File: config.mk
export PLATFORM = asap7
export DESIGN_NAME = coarse_ctrl_sequencer
export DESIGN_NICKNAME = d
export VERILOG_FILES = /design/src/rtl/coarse_ctrl_sequencer.sv
export SDC_FILE = /design/constraint.sdc
export NUM_CORES = 1
export LEC_CHECK = 0
export ABC_AREA = 1
export BUFFER_PORTS_ARGS = -buffer_cell BUFx2_ASAP7_75t_R
export CAP_MARGIN = 20
export CORE_MARGIN = 1.5
export CORE_UTILIZATION = 35
export CORNER = TC
export CTS_BUF_LIST = BUFx16f_ASAP7_75t_R
export DETAILED_ROUTE_END_ITERATION = 8
export GPL_ROUTABILITY_DRIVEN = 0
export SLEW_MARGIN = 20
export SYNTH_ARGS = -nofsm -noshare
export SYNTH_HDL_FRONTEND = slang
export SYNTH_SLANG_ARGS = --single-unit
File: constraint.sdc
# times in ps, capacitances in fF
create_clock -name OPB_Clk -period 420 [get_ports OPB_Clk]
set_clock_uncertainty 15 [all_clocks]
set_input_delay 42 -clock OPB_Clk [delete_from_list [all_inputs] [get_ports OPB_Clk]]
set_output_delay 42 -clock OPB_Clk [all_outputs]
set_load 10 [all_outputs]
File: src/rtl/coarse_ctrl_sequencer.sv
// Coarse channeliser control sequencer: decodes the software control word,
// arms/gates the sync pulse into the FFT datapath and keeps status counters.
module coarse_ctrl_sequencer #(
    parameter int unsigned HOLDOFF_CYCLES = 16,
    parameter int unsigned SHIFT_W        = 12
) (
    input  logic               OPB_Clk,
    input  logic               OPB_Rst,
    input  logic [31:0]        ctrl_word,
    input  logic               sync_in,
    input  logic               fft_of,
    output logic               sync_out,
    output logic [SHIFT_W-1:0] fft_shift,
    output logic               dp_rst,
    output logic               armed,
    output logic [7:0]         sync_cnt,
    output logic [15:0]        of_cnt,
    output logic [31:0]        status_word
);

    typedef enum logic [1:0] {
        IDLE    = 2'd0,
        ARMED   = 2'd1,
        FIRE    = 2'd2,
        HOLDOFF = 2'd3
    } state_t;

    localparam logic [15:0] HOLD_LOAD = 16'(HOLDOFF_CYCLES - 1);

    state_t             state, state_nxt;
    logic               pending, pending_nxt;
    logic [15:0]        hold_cnt, hold_nxt;
    logic [SHIFT_W-1:0] shift_stage, stage_nxt;
    logic [SHIFT_W-1:0] shift_nxt;
    logic [1:0]         cmd_q;
    logic               arm_e, clr_e;
    logic [SHIFT_W-1:0] shift_in;
    logic               unused_bits;

    assign arm_e       = ctrl_word[0] & ~cmd_q[0];
    assign clr_e       = ctrl_word[1] & ~cmd_q[1];
    assign shift_in    = ctrl_word[4 +: SHIFT_W];
    assign unused_bits = ^{ctrl_word[30:4+SHIFT_W], ctrl_word[3:2]};

    assign sync_out = (state == FIRE);
    assign armed    = (state == ARMED);

    always_comb begin
        state_nxt   = state;
        pending_nxt = pending;
        hold_nxt    = hold_cnt;
        stage_nxt   = shift_stage;
        shift_nxt   = fft_shift;
        // The level reset of the datapath overrides every sequencing decision.
        if (ctrl_word[31]) begin
            state_nxt   = IDLE;
            pending_nxt = 1'b0;
        end else begin
            unique case (state)
                IDLE: begin
                    if (arm_e) begin
                        stage_nxt = shift_in;
                        state_nxt = ARMED;
                    end
                end
                ARMED: begin
                    if (arm_e) stage_nxt = shift_in;
                    if (sync_in) begin
                        state_nxt = FIRE;
                        shift_nxt = arm_e ? shift_in : shift_stage;
                    end
                end
                FIRE: begin
                    hold_nxt  = HOLD_LOAD;
                    state_nxt = HOLDOFF;
                end
                HOLDOFF: begin
                    if (arm_e) begin
                        pending_nxt = 1'b1;
                        stage_nxt   = shift_in;
                    end
                    if (hold_cnt == 16'd0) begin
                        state_nxt   = (pending || arm_e) ? ARMED : IDLE;
                        pending_nxt = 1'b0;
                    end else begin
                        hold_nxt = hold_cnt - 16'd1;
                    end
                end
            endcase
        end
    end

    always_ff @(posedge OPB_Clk or posedge OPB_Rst) begin
        if (OPB_Rst) begin
            state       <= IDLE;
            pending     <= 1'b0;
            hold_cnt    <= '0;
            shift_stage <= '1;
            fft_shift   <= '1;
            cmd_q       <= '0;
            dp_rst      <= 1'b0;
        end else begin
            state       <= state_nxt;
            pending     <= pending_nxt;
            hold_cnt    <= hold_nxt;
            shift_stage <= stage_nxt;
            fft_shift   <= shift_nxt;
            cmd_q       <= ctrl_word[1:0];
            dp_rst      <= ctrl_word[31];
        end
    end

    // A clear command beats any increment landing on the same edge.
    always_ff @(posedge OPB_Clk or posedge OPB_Rst) begin
        if (OPB_Rst) begin
            sync_cnt    <= '0;
            of_cnt      <= '0;
            status_word <= '0;
        end else begin
            if (clr_e)              sync_cnt <= '0;
            else if (state == FIRE) sync_cnt <= sync_cnt + 8'd1;
            if (clr_e)                            of_cnt <= '0;
            else if (fft_of && of_cnt != 16'hFFFF) of_cnt <= of_cnt + 16'd1;
            status_word <= {of_cnt, sync_cnt, 5'b0, pending, state};
        end
    end

endmodule

# Word level (Yosys, flattened, before mapping)
# Index checks and enable logic that the tools add are counted.
[classes]
n_mux = 17
reduce_logical = 15
n_bitwise = 5
n_eq_ne = 8
addsub = 3
[op_table]
columns = ["operator", "n"]
rows = [
  ["2-to-1 mux 16 bit", 3],
  ["case mux 16 bit (2 select lines)", 1],
  ["adder 16 x 1 -> 16 bit, second input constant", 1],
  ["logical NOT 16 bit", 1],
  ["2-to-1 mux 8 bit", 2],
  ["inequality test 16 bit, second input constant", 1],
  ["subtractor 16 x 1 -> 16 bit, second input constant", 1],
  ["2-to-1 mux 12 bit", 1],
  ["inequality test 3 bit, second input constant", 3],
  ["AND reduction 3 bit", 3],
  ["adder 8 x 1 -> 8 bit, second input constant", 1],
  ["2-to-1 mux 2 bit", 4],
  ["case mux 2 bit (4 select lines)", 1],
  ["nonzero test 2 bit", 4],
  ["2-to-1 mux 1 bit", 5],
  ["equality test 2 bit, second input constant", 2],
  ["AND reduction 2 bit", 2],
  ["NOT 1 bit", 3],
  ["nonzero test 3 bit", 1],
  ["OR reduction 3 bit", 1],
  ["AND 1 bit", 2],
  ["equality test 2 x 1 -> 1 bit, second input constant", 1],
  ["logical NOT 2 bit", 1],
  ["inequality test 2 bit, second input constant", 1],
  ["other kinds (2)", 2],
]
[word_totals]
input_bits = 36
register_bits = 97
wordCells = 58

# Longest topological paths before layout
# Gate-level depths: netlist of run 1.
[depth]
depth_word = 7
ltp_mapped = 10
depth_no_buf = 9

# Worst setup path before layout of run 1
# No wires, ideal clock.
[synth_path]
path_type = "reg-to-reg"
startpoint = "reg state[1]"
endpoint = "reg fft_shift[10]"
path_slack_ps = 95.8
arrival_time_ps = 289.1
path_stages_with_launch = 7
required_time_ps = 385.0
path_cell_list = "DFFASRHQNx1 > INVx2 > NOR2x1 > AND3x1 > BUFx2 > BUFx2 > OA21x2"
[synth_between]
elab_chain_len = 2
[synth_lines]
columns = ["item", "line_no", "source"]
rows = [
  ["start: declaration", "30", "state_t state, state_nxt;"],
  ["start signal: assignment", "103", "state <= state_nxt;"],
  ["equality test 2 x 1 -> 1 bit", "--", ""],
  ["named net armed", "15", "output logic armed,"],
  ["AND reduction 3 bit (no line)", "--", ""],
  ["end signal: assignment", "107", "fft_shift <= shift_nxt;"],
  ["end: declaration", "13", "output logic [SHIFT_W-1:0] fft_shift,"],
]
# The timed path passes the listed nets, and every way through them passes these cells.
# A chain may end at the register's enable or synchronous reset.

# Final worst setup path of run 1
[layout_path]
startpoint = "reg hold_cnt[4]"
endpoint = "reg hold_cnt[8]"
[layout_between]
elab_chain_len = 3
word_cells_on_any_way = 6
classes_between = "add/sub: 1; eq/ne: 1; mux: 2; reduce/logical: 2"
[layout_lines]
columns = ["item", "line_no", "source"]
rows = [
  ["start: declaration", "32", "logic [15:0] hold_cnt, hold_nxt;"],
  ["start signal: assignment", "105", "hold_cnt <= hold_nxt;"],
  ["subtractor 16 x 1 -> 16 bit / logical NOT 16 bit (equally long branches)", "86, 82", ""],
  ["2-to-1 mux 16 bit / inequality test 2 bit (equally long branches)", "--", ""],
  ["case mux 16 bit (2 select lines) / AND reduction 3 bit (equally long branches)", "--", ""],
]
# Several ways; a longest one is shown, not always the timed one. The select of a mux whose other input is x is not followed.

==> key figures, run 1 <==
Detailed routing
  – Total wirelength of the detailed-routed design: between 1 and 1.5 mm
  – ANT nets after route: 0
  – Starting DRT DRC Count: 95
  – DRC violations left: 0
  – Total vias in the final route: 4809
  – Drt pass-1 iters: 3
  – Vias per inst: 5.915
  – Average wire length per cell after detail routing: ~1.7 um

Floorplan
  – Standard cell core area: 207.9 um2
  – I/O pin total: approximately 110
  – Die ar.: between 300 and 400 um2
  – Initial standard-cell utilization of the core: 35.59%
  – Die Span X: between 15 and 20 um
  – Die outline height: ~18 um
  – Row count: 53

Power
  – Static leakage: about 60 nW
  – Worst IR drop on VDD: about 3800 uV
  – Overall power after layout: roughly 0.0011 W
  – Total power per unit cell area: 12740 nW/um2

Critical path
  – Cell seen most often among critical-path stages: NOR2x2_ASAP7_75t_R
  – Crit Path Category: reg -> reg
  – Required time at the worst-slack endpoint: around 430 ps
  – Setup crit end kind: flop
  – Largest stage delay on the critical path: 75 ps
  – CP Max Fanout: 11
  – Launching element type of the critical path: flop
  – Cells along the critical path: NAND2x1 -> NOR2x2 -> NAND2x2 -> NOR2x2 -> AOI21x1 -> INVx4 -> OAI22x1
  – Cell family contributing the most delay on the critical path: simple AND/OR/NAND/NOR gates
  – Bufs and invs on worst path: 1
  – Crit path DAT: between 300 and 400 ps
  – Slowest cell on the critical path: DFFASRHQNx1_ASAP7_75t_R

Clocking
  – Inserted Clock Buffers: 9
  – Hold buffers post-CTS: 5
  – Post-CTS Setup Inserts: 0
  – TritonCTS clock tree: done
  – Quantity of gates resized following cts: 0
  – Clock latency reported for the late side of the worst-skew pair: slightly below 50 ps
  – Clock tree root buffer cell: BUFx16f_ASAP7_75t_R
  – Htree depth: 3
  – Maximum clock path buffer count: 2
  – Num Clock Sinks: between 90 and 100
  – Clock transition at the register clock pins on the worst setup and hold paths after CTS: roughly 12 ps

STA
  – Total Neg Setup Slack: 0 ps
  – Setup Viol. Count Final: 0
  – Final hold violations: 0
  – Slew Limit Fails: 0
  – Slew at the pin closest to its max-slew limit: approximately 230 ps
  – Setup repair after global routing missed its margin: false
  – Final worst-path cycle share: between 80% and 90%
  – Worst slew margin: 26.98%
  – Hold_ws: 3.556 ps
  – Highest achievable clock rate: just under 3000 MHz
  – Shortest period the worst path allows: around 340 ps

GRT
  – Vias in the first global route: ~4500
  – GR Overflow Total: 0
  – Pin count of the biggest net entering global routing: 53
  – GR Util All Layers: around 5.6%
  – Global-route wire length before repair: around 2.2 mm

Synth
  – Number of warnings reported in the yosys synthesis log: 1
  – Biggest area contributors in the synthesized netlist: DFFASRHQNx1_ASAP7_75t_R 50%, NAND2x1_ASAP7_75t_R 7.7%, NOR2x1_ASAP7_75t_R 6.9%
  – Part of the Yosys area used for sequential elements: between 40% and 50%
  – Synth area leader: DFFASRHQNx1_ASAP7_75t_R
  – Flip-flop and latch count after synthesis: between 90 and 100
  – Share of async-settable or async-resettable flops after synthesis: between 90% and 100%
  – Most frequent cells after synthesis: 97 x DFFASRHQNx1_ASAP7_75t_R, 95 x INVx1_ASAP7_75t_R, 65 x NAND2x1_ASAP7_75t_R
  – Cells after Synth: roughly 510
  – Area fraction of the dominant cell type after synthesis: approximately half
  – Syn_area_per_cell: around 0.14 um2
  – Synth unique cells: 30
  – Cell area after synthesis: 73.98 um2
  – Dominant cell by count in the synthesized netlist: DFFASRHQNx1_ASAP7_75t_R
  – Most used flip-flop cell after synthesis: DFFASRHQNx1_ASAP7_75t_R

Hold path
  – Path class of the lowest-slack min-delay path: in -> async

Cells and area
  – Share of post-route cells with drive strength above 1: 23.76%
  – Fillers: around 1000
  – Total number of nets in the final design: between 700 and 800
  – Ant. Diodes: 0
  – Area growth, synth to finish: 21.95%

Placement
  – Port buffer count: between 80 and 90
  – Detailed placement HPWL: approximately 1.0 mm

Job
  – Max-cap violation count: 0

Outcome
  – Result of the run: complete, no violations
flip-flops by register name, summed over array words and instances (netlist names), 2 cells and up:
name / cells
cmd_q: 2
fft_shift: 12
hold_cnt: 16
of_cnt: 16
shift_stage: 12
state: 2
status_word: 27
sync_cnt: 8
layout by cell type, fill, tap and decap left out, types with 6 or more instances in the layout:
master                   instances
XOR2x2_ASAP7_75t_R              16
TIEHIx1_ASAP7_75t_R             97
AOI21x1_ASAP7_75t_R             22
AND3x1_ASAP7_75t_R              13
BUFx16f_ASAP7_75t_R              9
NAND2x1_ASAP7_75t_R             65
AND2x2_ASAP7_75t_R               8
BUFx3_ASAP7_75t_R                9
BUFx2_ASAP7_75t_R               89
NAND3x1_ASAP7_75t_R              6
DFFASRHQNx1_ASAP7_75t_R         97
INVx1_ASAP7_75t_R               97
OAI21x1_ASAP7_75t_R             31
NOR2x1_ASAP7_75t_R              58
OA21x2_ASAP7_75t_R              18
OAI22x1_ASAP7_75t_R              8
AO21x1_ASAP7_75t_R              33
path summary, 6_finish.rpt:
| check | start | to | slack [ps] | cells after the start |
|---|---|---|---|---|
| worst max register to register | hold_cnt[4] | hold_cnt[8] | 83 | 7 |
| worst min register to register | hold_cnt[15] | hold_cnt[15] | 41 | 1 |
| min in group OPB_Clk | ctrl_word[31] | dp_rst | 8 | 2 |
| worst max-delay path | hold_cnt[4] | hold_cnt[8] | 83 | 7 |
| max in group asynchronous | OPB_Rst | of_cnt[8] | 245 | 3 |
| worst min-delay path | OPB_Rst | hold_cnt[8] | 4 | 2 |
worst register-to-register path: stages, from the launching register on:
cell and delay, ps:
DFFASRHQNx1_ASAP7_75t_R 75, NAND2x1_ASAP7_75t_R 38, NOR2x2_ASAP7_75t_R 26, NAND2x2_ASAP7_75t_R 32, NOR2x2_ASAP7_75t_R 26, AOI21x1_ASAP7_75t_R 44, INVx4_ASAP7_75t_R 35, OAI22x1_ASAP7_75t_R 25
where the power goes:
part           internal (W)  total (W)  switching [W]
registers          0.000321   0.000377      0.0000559
clock network      0.000151   0.000257       0.000106
logic              0.000161   0.000515       0.000353
routing by layer:
layer,GRT usage [%],wire (um)
M2,12.68,549
M3,10.91,671
M5,1.939,62
M7,0,0
M4,1.777,95
M6,0,0
final cells by class:
| cell class | count | area [um2] | area share (%) |
|---|---|---|---|
| sequential | 97 | 36.77 | 40.76 |
| multi-input combinational | 296 | 30.90 | 34.24 |
| timing repair buffer | 98 | 7.275 | 8.064 |
| inverter | 99 | 4.476 | 4.961 |
| tie | 102 | 4.461 | 4.945 |
| tap | 106 | 3.091 | 3.426 |
| clock buffer | 9 | 2.887 | 3.200 |
| clock inverter | 6 | 0.3645 | 0.4040 |
cell families after synthesis:
| family | Yosys count | share of synthesized area, % |
|---|---|---|
| xor+xnor | 16 | 3.469 |
| simple gates | 166 | 21.50 |
| compound gates | 114 | 16.79 |
| flops | 97 | 49.70 |
| other cells | 2 | 0.1182 |
| buf+inv | 119 | 8.415 |
through the flow:
step / area (um2) / cells / setup slack [ps] / utilization [%]
floorplan: 78.37 / 614 / 95.82 / -
global route: 90.22 / 813 / 66.88 / 43.40
global placement: 86.61 / 793 / 85.04 / 41.66
finish: 90.22 / 813 / 82.53 / 43.40
detailed placement: 86.61 / 793 / 82.25 / 41.66
CTS: 90.22 / 813 / 81.21 / 43.40
(Power assumes the default switching activity.)
==> run 2, diff against run 1 <==
==> constraint.sdc (replaced) <==
# times in ps, capacitances in fF
create_clock -name OPB_Clk -period 280 [get_ports OPB_Clk]
set_clock_uncertainty 15 [all_clocks]
set_input_delay 28 -clock OPB_Clk [delete_from_list [all_inputs] [get_ports OPB_Clk]]
set_output_delay 28 -clock OPB_Clk [all_outputs]
set_load 10 [all_outputs]
==> run 2 against run 1 <==
Effect of this change: non-clock buffer count grew 53; core utilization increased by 2.6 points; combinational power increased by 74%; critical path depth is 1 higher; power is 59% higher; sequential share of layout area is 2.3 points lower; maximum frequency is 24% higher; hold slack worse by 0.18 ps; critical path type unchanged.
==> key figures, run 2 (same netlist as run 1, synthesis figures left out) <==
Outcome
  – Result of the run: complete, no violations

Power
  – Total power per unit cell area: 19100 nW/um2 (+50%)
  – Worst IR drop on VDD: 6703 uV (+78%)
  – Static leakage: 69.58 nW (+16%)
  – Overall power after layout: 0.001825 W (+59%)

STA
  – Final worst-path cycle share: 97.00% (+17 points)
  – Slew at the pin closest to its max-slew limit: 151.9 ps (-81.72 ps)
  – Worst slew margin: 52.52% (+26 points)
  – Shortest period the worst path allows: 271.6 ps (-65.87 ps)
  – Final hold violations: 0 (unchanged)
  – Setup Viol. Count Final: 0 (unchanged)
  – Highest achievable clock rate: 3682 MHz (+24%)
  – Setup repair after global routing missed its margin: false
  – Total Neg Setup Slack: 0 ps (unchanged)
  – Slew Limit Fails: 0 (unchanged)

Floorplan
  – I/O pin total: 107 (unchanged)
  – Row count: 53 (unchanged)
  – Standard cell core area: 207.9 um2 (unchanged)
  – Die ar.: 307.6 um2 (unchanged)
  – Die Span X: 17.54 um (unchanged)
  – Die outline height: 17.54 um (unchanged)
  – Initial standard-cell utilization of the core: 35.59% (unchanged)

Cells and area
  – Total number of nets in the final design: 792 (+7.2%)
  – Commonest cells after routing, fill and taps aside: 97 x DFFASRHQNx1_ASAP7_75t_R, 97 x TIEHIx1_ASAP7_75t_R, 94 x INVx1_ASAP7_75t_R, 93 x BUFx2_ASAP7_75t_R, 63 x NAND2x1_ASAP7_75t_R
  – Reg with most FFs: status_word
  – Ant. Diodes: 0 (unchanged)
  – Fillers: 1055 (+1.4%)
  – Area growth, synth to finish: 29.21%
  – Final core utilization: 45.98% (+2.6 points)
  – Max FFs per register: 27 (unchanged)
  – Top Registers: status_word x27, hold_cnt x16, of_cnt x16
  – Share of post-route cells with drive strength above 1: 30.22% (+6.5 points)

Job
  – Max-cap violation count: 0 (unchanged)

Placement
  – Port buffer count: 84 (unchanged)
  – Detailed placement HPWL: 1.098 mm (+5.5%)

Detailed routing
  – Drt pass-1 iters: 4 (+1)
  – Total vias in the final route: 5005 (+4.1%)
  – Average wire length per cell after detail routing: 1.612 um (-4.9%)
  – Vias per inst: 5.773 (-2.4%)
  – Total wirelength of the detailed-routed design: 1.398 mm (+1.5%)
  – ANT nets after route: 0 (unchanged)
  – DRC violations left: 0 (unchanged)
  – Starting DRT DRC Count: 51 (-46%)

Clocking
  – Maximum clock path buffer count: 2 (unchanged)
  – Htree depth: 3 (unchanged)
  – Clock tree root buffer cell: BUFx16f_ASAP7_75t_R
  – TritonCTS clock tree: done
  – Inserted Clock Buffers: 9 (unchanged)
  – Clock latency reported for the late side of the worst-skew pair: 49 ps (about the same)
  – Num Clock Sinks: 97 (unchanged)
  – Clock transition at the register clock pins on the worst setup and hold paths after CTS: 11 ps (about the same)

Critical path
  – R2r startpoint: hold_cnt[7]
  – Launching instance or port of the critical path: hold_cnt[7]
  – Launching element type of the critical path: flop
  – Crit path DAT: 285 ps (-62 ps)
  – Setup crit end kind: flop
  – Required time at the worst-slack endpoint: 293 ps (-136 ps)
  – Crit Path Category: reg -> reg
  – CP Max Fanout: 6 (-5)

GRT
  – Pin count of the biggest net entering global routing: 34 (-36%)
  – GR Util All Layers: 5.644% (+0.074 points)
  – GR Overflow Total: 0 (unchanged)
  – Global-route wire length before repair: 2.279 mm (+2.1%)
  – Vias in the first global route: 4791 (+6.9%)

Hold path
  – Path class of the lowest-slack min-delay path: in -> reg
  – Launch point of the worst hold path: ctrl_word[0]
run 2: changes by cell type in the layout (fill, tap and decap cells not counted), moves of 3 or more:
cell	delta
NOR2x1_ASAP7_75t_R	-3
NOR2x2_ASAP7_75t_R	+3
BUFx3_ASAP7_75t_R	+42
BUFx6f_ASAP7_75t_R	+6
INVx1_ASAP7_75t_R	-3
INVx2_ASAP7_75t_R	+3
BUFx2_ASAP7_75t_R	+4
run 2: power by group:
part	switching (W)	total, W	internal, W
combinational	0.000576	0.000897	0.000321
sequential	0.0000631	0.000544	0.000481
clock	0.000157	0.000383	0.000227
total	0.000796	0.00183	0.00103
run 2: layout make-up:
| class | instances | area, um2 | area share, % |
|---|---|---|---|
| sequential | 97 | 36.77 | 38.47 |
| multi-input combinational | 296 | 31.19 | 32.63 |
| clock inverter | 7 | 0.3937 | 0.4118 |
| timing repair buffer | 151 | 12.23 | 12.80 |
| tie | 102 | 4.461 | 4.667 |
| inverter | 99 | 4.564 | 4.774 |
| clock buffer | 9 | 2.887 | 3.020 |
| tap | 106 | 3.091 | 3.234 |
run 2: final timing paths:
check / endpoint / slack, ps / cells past startpoint
worst min-delay path: cmd_q[0] / 3 / 3
worst max-delay path: hold_cnt[3] / 8 / 8
min in group asynchronous: status_word[2] / 18 / 4
worst max register to register: hold_cnt[3] / 8 / 8
worst min register to register: status_word[2] / 40 / 1
max in group asynchronous: status_word[17] / 139 / 5
run 2: worst max-delay path: stages, from the launching register on:
cell	delay, ps
DFFASRHQNx1_ASAP7_75t_R	63
NAND2x1_ASAP7_75t_R	28
NOR2x2_ASAP7_75t_R	19
NAND2x2_ASAP7_75t_R	19
BUFx6f_ASAP7_75t_R	23
NOR3x2_ASAP7_75t_R	18
BUFx4f_ASAP7_75t_R	28
OA21x2_ASAP7_75t_R	26
NOR2x1_ASAP7_75t_R	10
run 2: metal layers:
layer,wire (um),GRT usage [%]
M7,0,0
M3,687,11.49
M2,566,12.51
M5,58,1.939
M6,0,0
M4,85,1.611
run 2: repair_timing:
action	4_1_cts	5_1_grt
setup buffers	0	4
endpoints found under the hold margin	18	3
setup endpoints to repair	0	9
hold buffers	8	1
gates resized for setup	0	1
run 2: metrics by stage:
| stage | setup slack, ps | area (um2) | instances | hold WS [ps] |
|---|---|---|---|---|
| after floorplan | -28.86 | 78.92 | 614 | 2.624 |
| after detailed placement | 2.386 | 91.21 | 838 | 19.74 |
| after CTS | 4.159 | 95.08 | 862 | 0.2022 |
| after global routing | 0.8696 | 95.59 | 867 | 1.312 |
| final | 8.396 | 95.59 | 867 | 3.372 |
| after global placement | 4.884 | 91.21 | 838 | 19.62 |
==> run 3, diff against run 2 <==
--- a/config.mk
+++ b/config.mk
@@ -14,6 +14,7 @@
 export CTS_BUF_LIST = BUFx16f_ASAP7_75t_R
 export DETAILED_ROUTE_END_ITERATION = 8
 export GPL_ROUTABILITY_DRIVEN = 0
+export RECOVER_POWER = 100
 export SLEW_MARGIN = 20
 export SYNTH_ARGS = -nofsm -noshare
 export SYNTH_HDL_FRONTEND = slang
==> run 3 against run 2 <==
Effect of this change: register-to-register slack worse by 2 ps; non-clock buffer count unchanged; maximum frequency down 0.67%; clock power about the same; hold slack better by 0.43 ps; cell area down 0.53%; power down 0.52%; flip-flop and latch count unchanged; final cell count unchanged; die area unchanged; combinational power down 0.8%.
==> key figures, run 3 (same netlist as run 1, synthesis figures left out) <==
Outcome
  – Result of the run: complete, no violations

STA
  – Slew at the pin closest to its max-slew limit: 206.3 ps (+54.42 ps)
  – Final hold violations: 0 (unchanged)
  – Highest achievable clock rate: 3657 MHz (-0.67%)
  – Setup repair after global routing missed its margin: false
  – Final worst-path cycle share: 97.65% (+0.65 points)
  – Slew Limit Fails: 0 (unchanged)
  – Worst slew margin: 35.52% (-17 points)
  – Total Neg Setup Slack: 0 ps (unchanged)
  – Shortest period the worst path allows: 273.4 ps (+1.830 ps)
  – Setup Viol. Count Final: 0 (unchanged)

Detailed routing
  – Total vias in the final route: 5004 (-0.020%)
  – DRC violations left: 0 (unchanged)
  – Total wirelength of the detailed-routed design: 1.395 mm (-0.21%)
  – Vias per inst: 5.772 (about the same)
  – Drt pass-1 iters: 4 (unchanged)
  – Starting DRT DRC Count: 54 (+5.9%)
  – Average wire length per cell after detail routing: 1.609 um (-0.21%)
  – ANT nets after route: 0 (unchanged)

Cells and area
  – Total number of nets in the final design: 792 (unchanged)
  – Commonest cells after routing, fill and taps aside: 111 x BUFx2_ASAP7_75t_R, 98 x INVx1_ASAP7_75t_R, 97 x DFFASRHQNx1_ASAP7_75t_R, 97 x TIEHIx1_ASAP7_75t_R, 64 x NAND2x1_ASAP7_75t_R
  – Share of post-route cells with drive strength above 1: 29.43% (-0.79 points)
  – Ant. Diodes: 0 (unchanged)
  – Max FFs per register: 27 (unchanged)
  – Fillers: 1066 (+1.0%)
  – Area used by multi-input combinational logic: 31.07 um2 (-0.37%)
  – Top Registers: status_word x27, hold_cnt x16, of_cnt x16
  – Area growth, synth to finish: 28.52%
  – Final core utilization: 45.74% (-0.25 points)
  – Reg with most FFs: status_word
  – Most common library cell in the layout ignoring fill and taps: BUFx2_ASAP7_75t_R
  – Area used by sequential logic in the layout: 36.77 um2 (unchanged)

Critical path
  – Cells along the critical path: BUFx2 -> AO21x1 -> OAI21x1
  – Bufs and invs on worst path: 1 (-1)
  – Setup crit end kind: flop
  – Largest stage delay on the critical path: 79 ps (+16 ps)
  – WP depth: 3 (-5)
  – Critical register-to-register path endpoint: shift_stage[3]
  – CP Max Fanout: 12 (+6)
  – R2r startpoint: state[0]
  – Slowest cell on the critical path: DFFASRHQNx1_ASAP7_75t_R
  – Crit Path Category: reg -> reg
  – Required time at the worst-slack endpoint: 286 ps (-8 ps)
  – Crit path DAT: 279 ps (-6 ps)
  – Worst R2R Setup Slack: 7 ps (-2 ps)
  – Number of cells on the worst reg-to-reg path: 3 (-5)
  – Launching element type of the critical path: flop
  – Cell family contributing the most delay on the critical path: compound AO/OA/AOI/OAI gates

Clocking
  – Num Clock Sinks: 97 (unchanged)
  – Clock transition at the register clock pins on the worst setup and hold paths after CTS: 11 ps (about the same)
  – Clock tree root buffer cell: BUFx16f_ASAP7_75t_R
  – Inserted Clock Buffers: 9 (unchanged)
  – TritonCTS clock tree: done
  – Clock latency reported for the late side of the worst-skew pair: 49 ps (about the same)
  – Maximum clock path buffer count: 2 (unchanged)
  – Htree depth: 3 (unchanged)

Floorplan
  – I/O pin total: 107 (unchanged)
  – Die outline height: 17.54 um (unchanged)
  – Die ar.: 307.6 um2 (unchanged)
  – Initial standard-cell utilization of the core: 35.59% (unchanged)
  – Row count: 53 (unchanged)
  – Die Span X: 17.54 um (unchanged)
  – Standard cell core area: 207.9 um2 (unchanged)

Hold path
  – Path class of the lowest-slack min-delay path: in -> reg
  – Launch point of the worst hold path: ctrl_word[0]
  – Cell depth of the worst min-delay path: 3 (unchanged)
  – Sink of the worst hold path: cmd_q[0]

GRT
  – GR Overflow Total: 0 (unchanged)
  – Vias in the first global route: 4791 (unchanged)
  – Global-route wire length before repair: 2.279 mm (unchanged)
  – Pin count of the biggest net entering global routing: 34 (unchanged)
  – GR Util All Layers: 5.644% (unchanged)

Power
  – Static leakage: 68.42 nW (-1.7%)
  – Total power per unit cell area: 19100 nW/um2 (about the same)
  – Worst IR drop on VDD: 6668 uV (-0.52%)

Placement
  – Detailed placement HPWL: 1.098 mm (unchanged)
  – Port buffer count: 84 (unchanged)

Job
  – Max-cap violation count: 0 (unchanged)
run 3: worst register-to-register path: stages (launching register included):
cell	delay, ps
DFFASRHQNx1_ASAP7_75t_R	79
BUFx2_ASAP7_75t_R	44
AO21x1_ASAP7_75t_R	73
OAI21x1_ASAP7_75t_R	37
run 3: layout make-up:
cell class | count | share of cell area [%]
clock buffer | 9 | 3.036
tap | 106 | 3.251
multi-input combinational | 296 | 32.68
timing repair buffer | 151 | 12.53
tie | 102 | 4.693
inverter | 99 | 4.723
sequential | 97 | 38.68
clock inverter | 7 | 0.4140
run 3: worst max path at each step:
stage / slack [ps] / from / end
2_1_floorplan: -29 / hold_cnt[4] / hold_cnt[5]
3_3_place_gp: 5 / hold_cnt[3] / hold_cnt[5]
3_5_place_dp: 2 / hold_cnt[3] / hold_cnt[7]
4_1_cts: 4 / hold_cnt[6] / hold_cnt[2]
5_1_grt: 0.7 / state[0] / armed
6_report: 7 / state[0] / shift_stage[3]
run 3: stage by stage:
step	instances	total power, W	worst slack, ps	cell area [um2]	hold slack [ps]
floorplan	614	0.001242	-28.86	78.92	2.624
global placement	838	0.001433	4.884	91.21	19.62
detailed placement	838	0.001443	2.386	91.21	19.74
CTS	862	0.001831	4.159	95.08	0.2022
global route	867	0.001881	0.7022	95.08	1.312
finish	867	0.001816	6.566	95.08	3.807
run 3: timing repair:
| action | CTS | global route |
|---|---|---|
| setup endpoints to repair | 0 | 9 |
| setup buffers | 0 | 4 |
| hold endpoints to repair | 18 | 3 |
| resized for setup | 0 | 1 |
| hold buffers | 8 | 1 |
run 3: power by group:
| group | switching (W) | internal, W |
|---|---|---|
| clock network | 0.000156 | 0.000227 |
| registers | 0.0000616 | 0.000481 |
| logic | 0.000575 | 0.000316 |
run 3: per-layer routing:
metal | routed length [um] | vias up | part of all wire, % | GRT usage, %
M1 | - | 1956 | - | -
M2 | 563 | 2784 | 40 | 12.51
M3 | 685 | 200 | 49 | 11.49
M4 | 87 | 64 | 6.2 | 1.611
M5 | 58 | 0 | 4.2 | 1.939
M6 | 0 | 0 | 0 | 0
M7 | 0 | - | 0 | 0
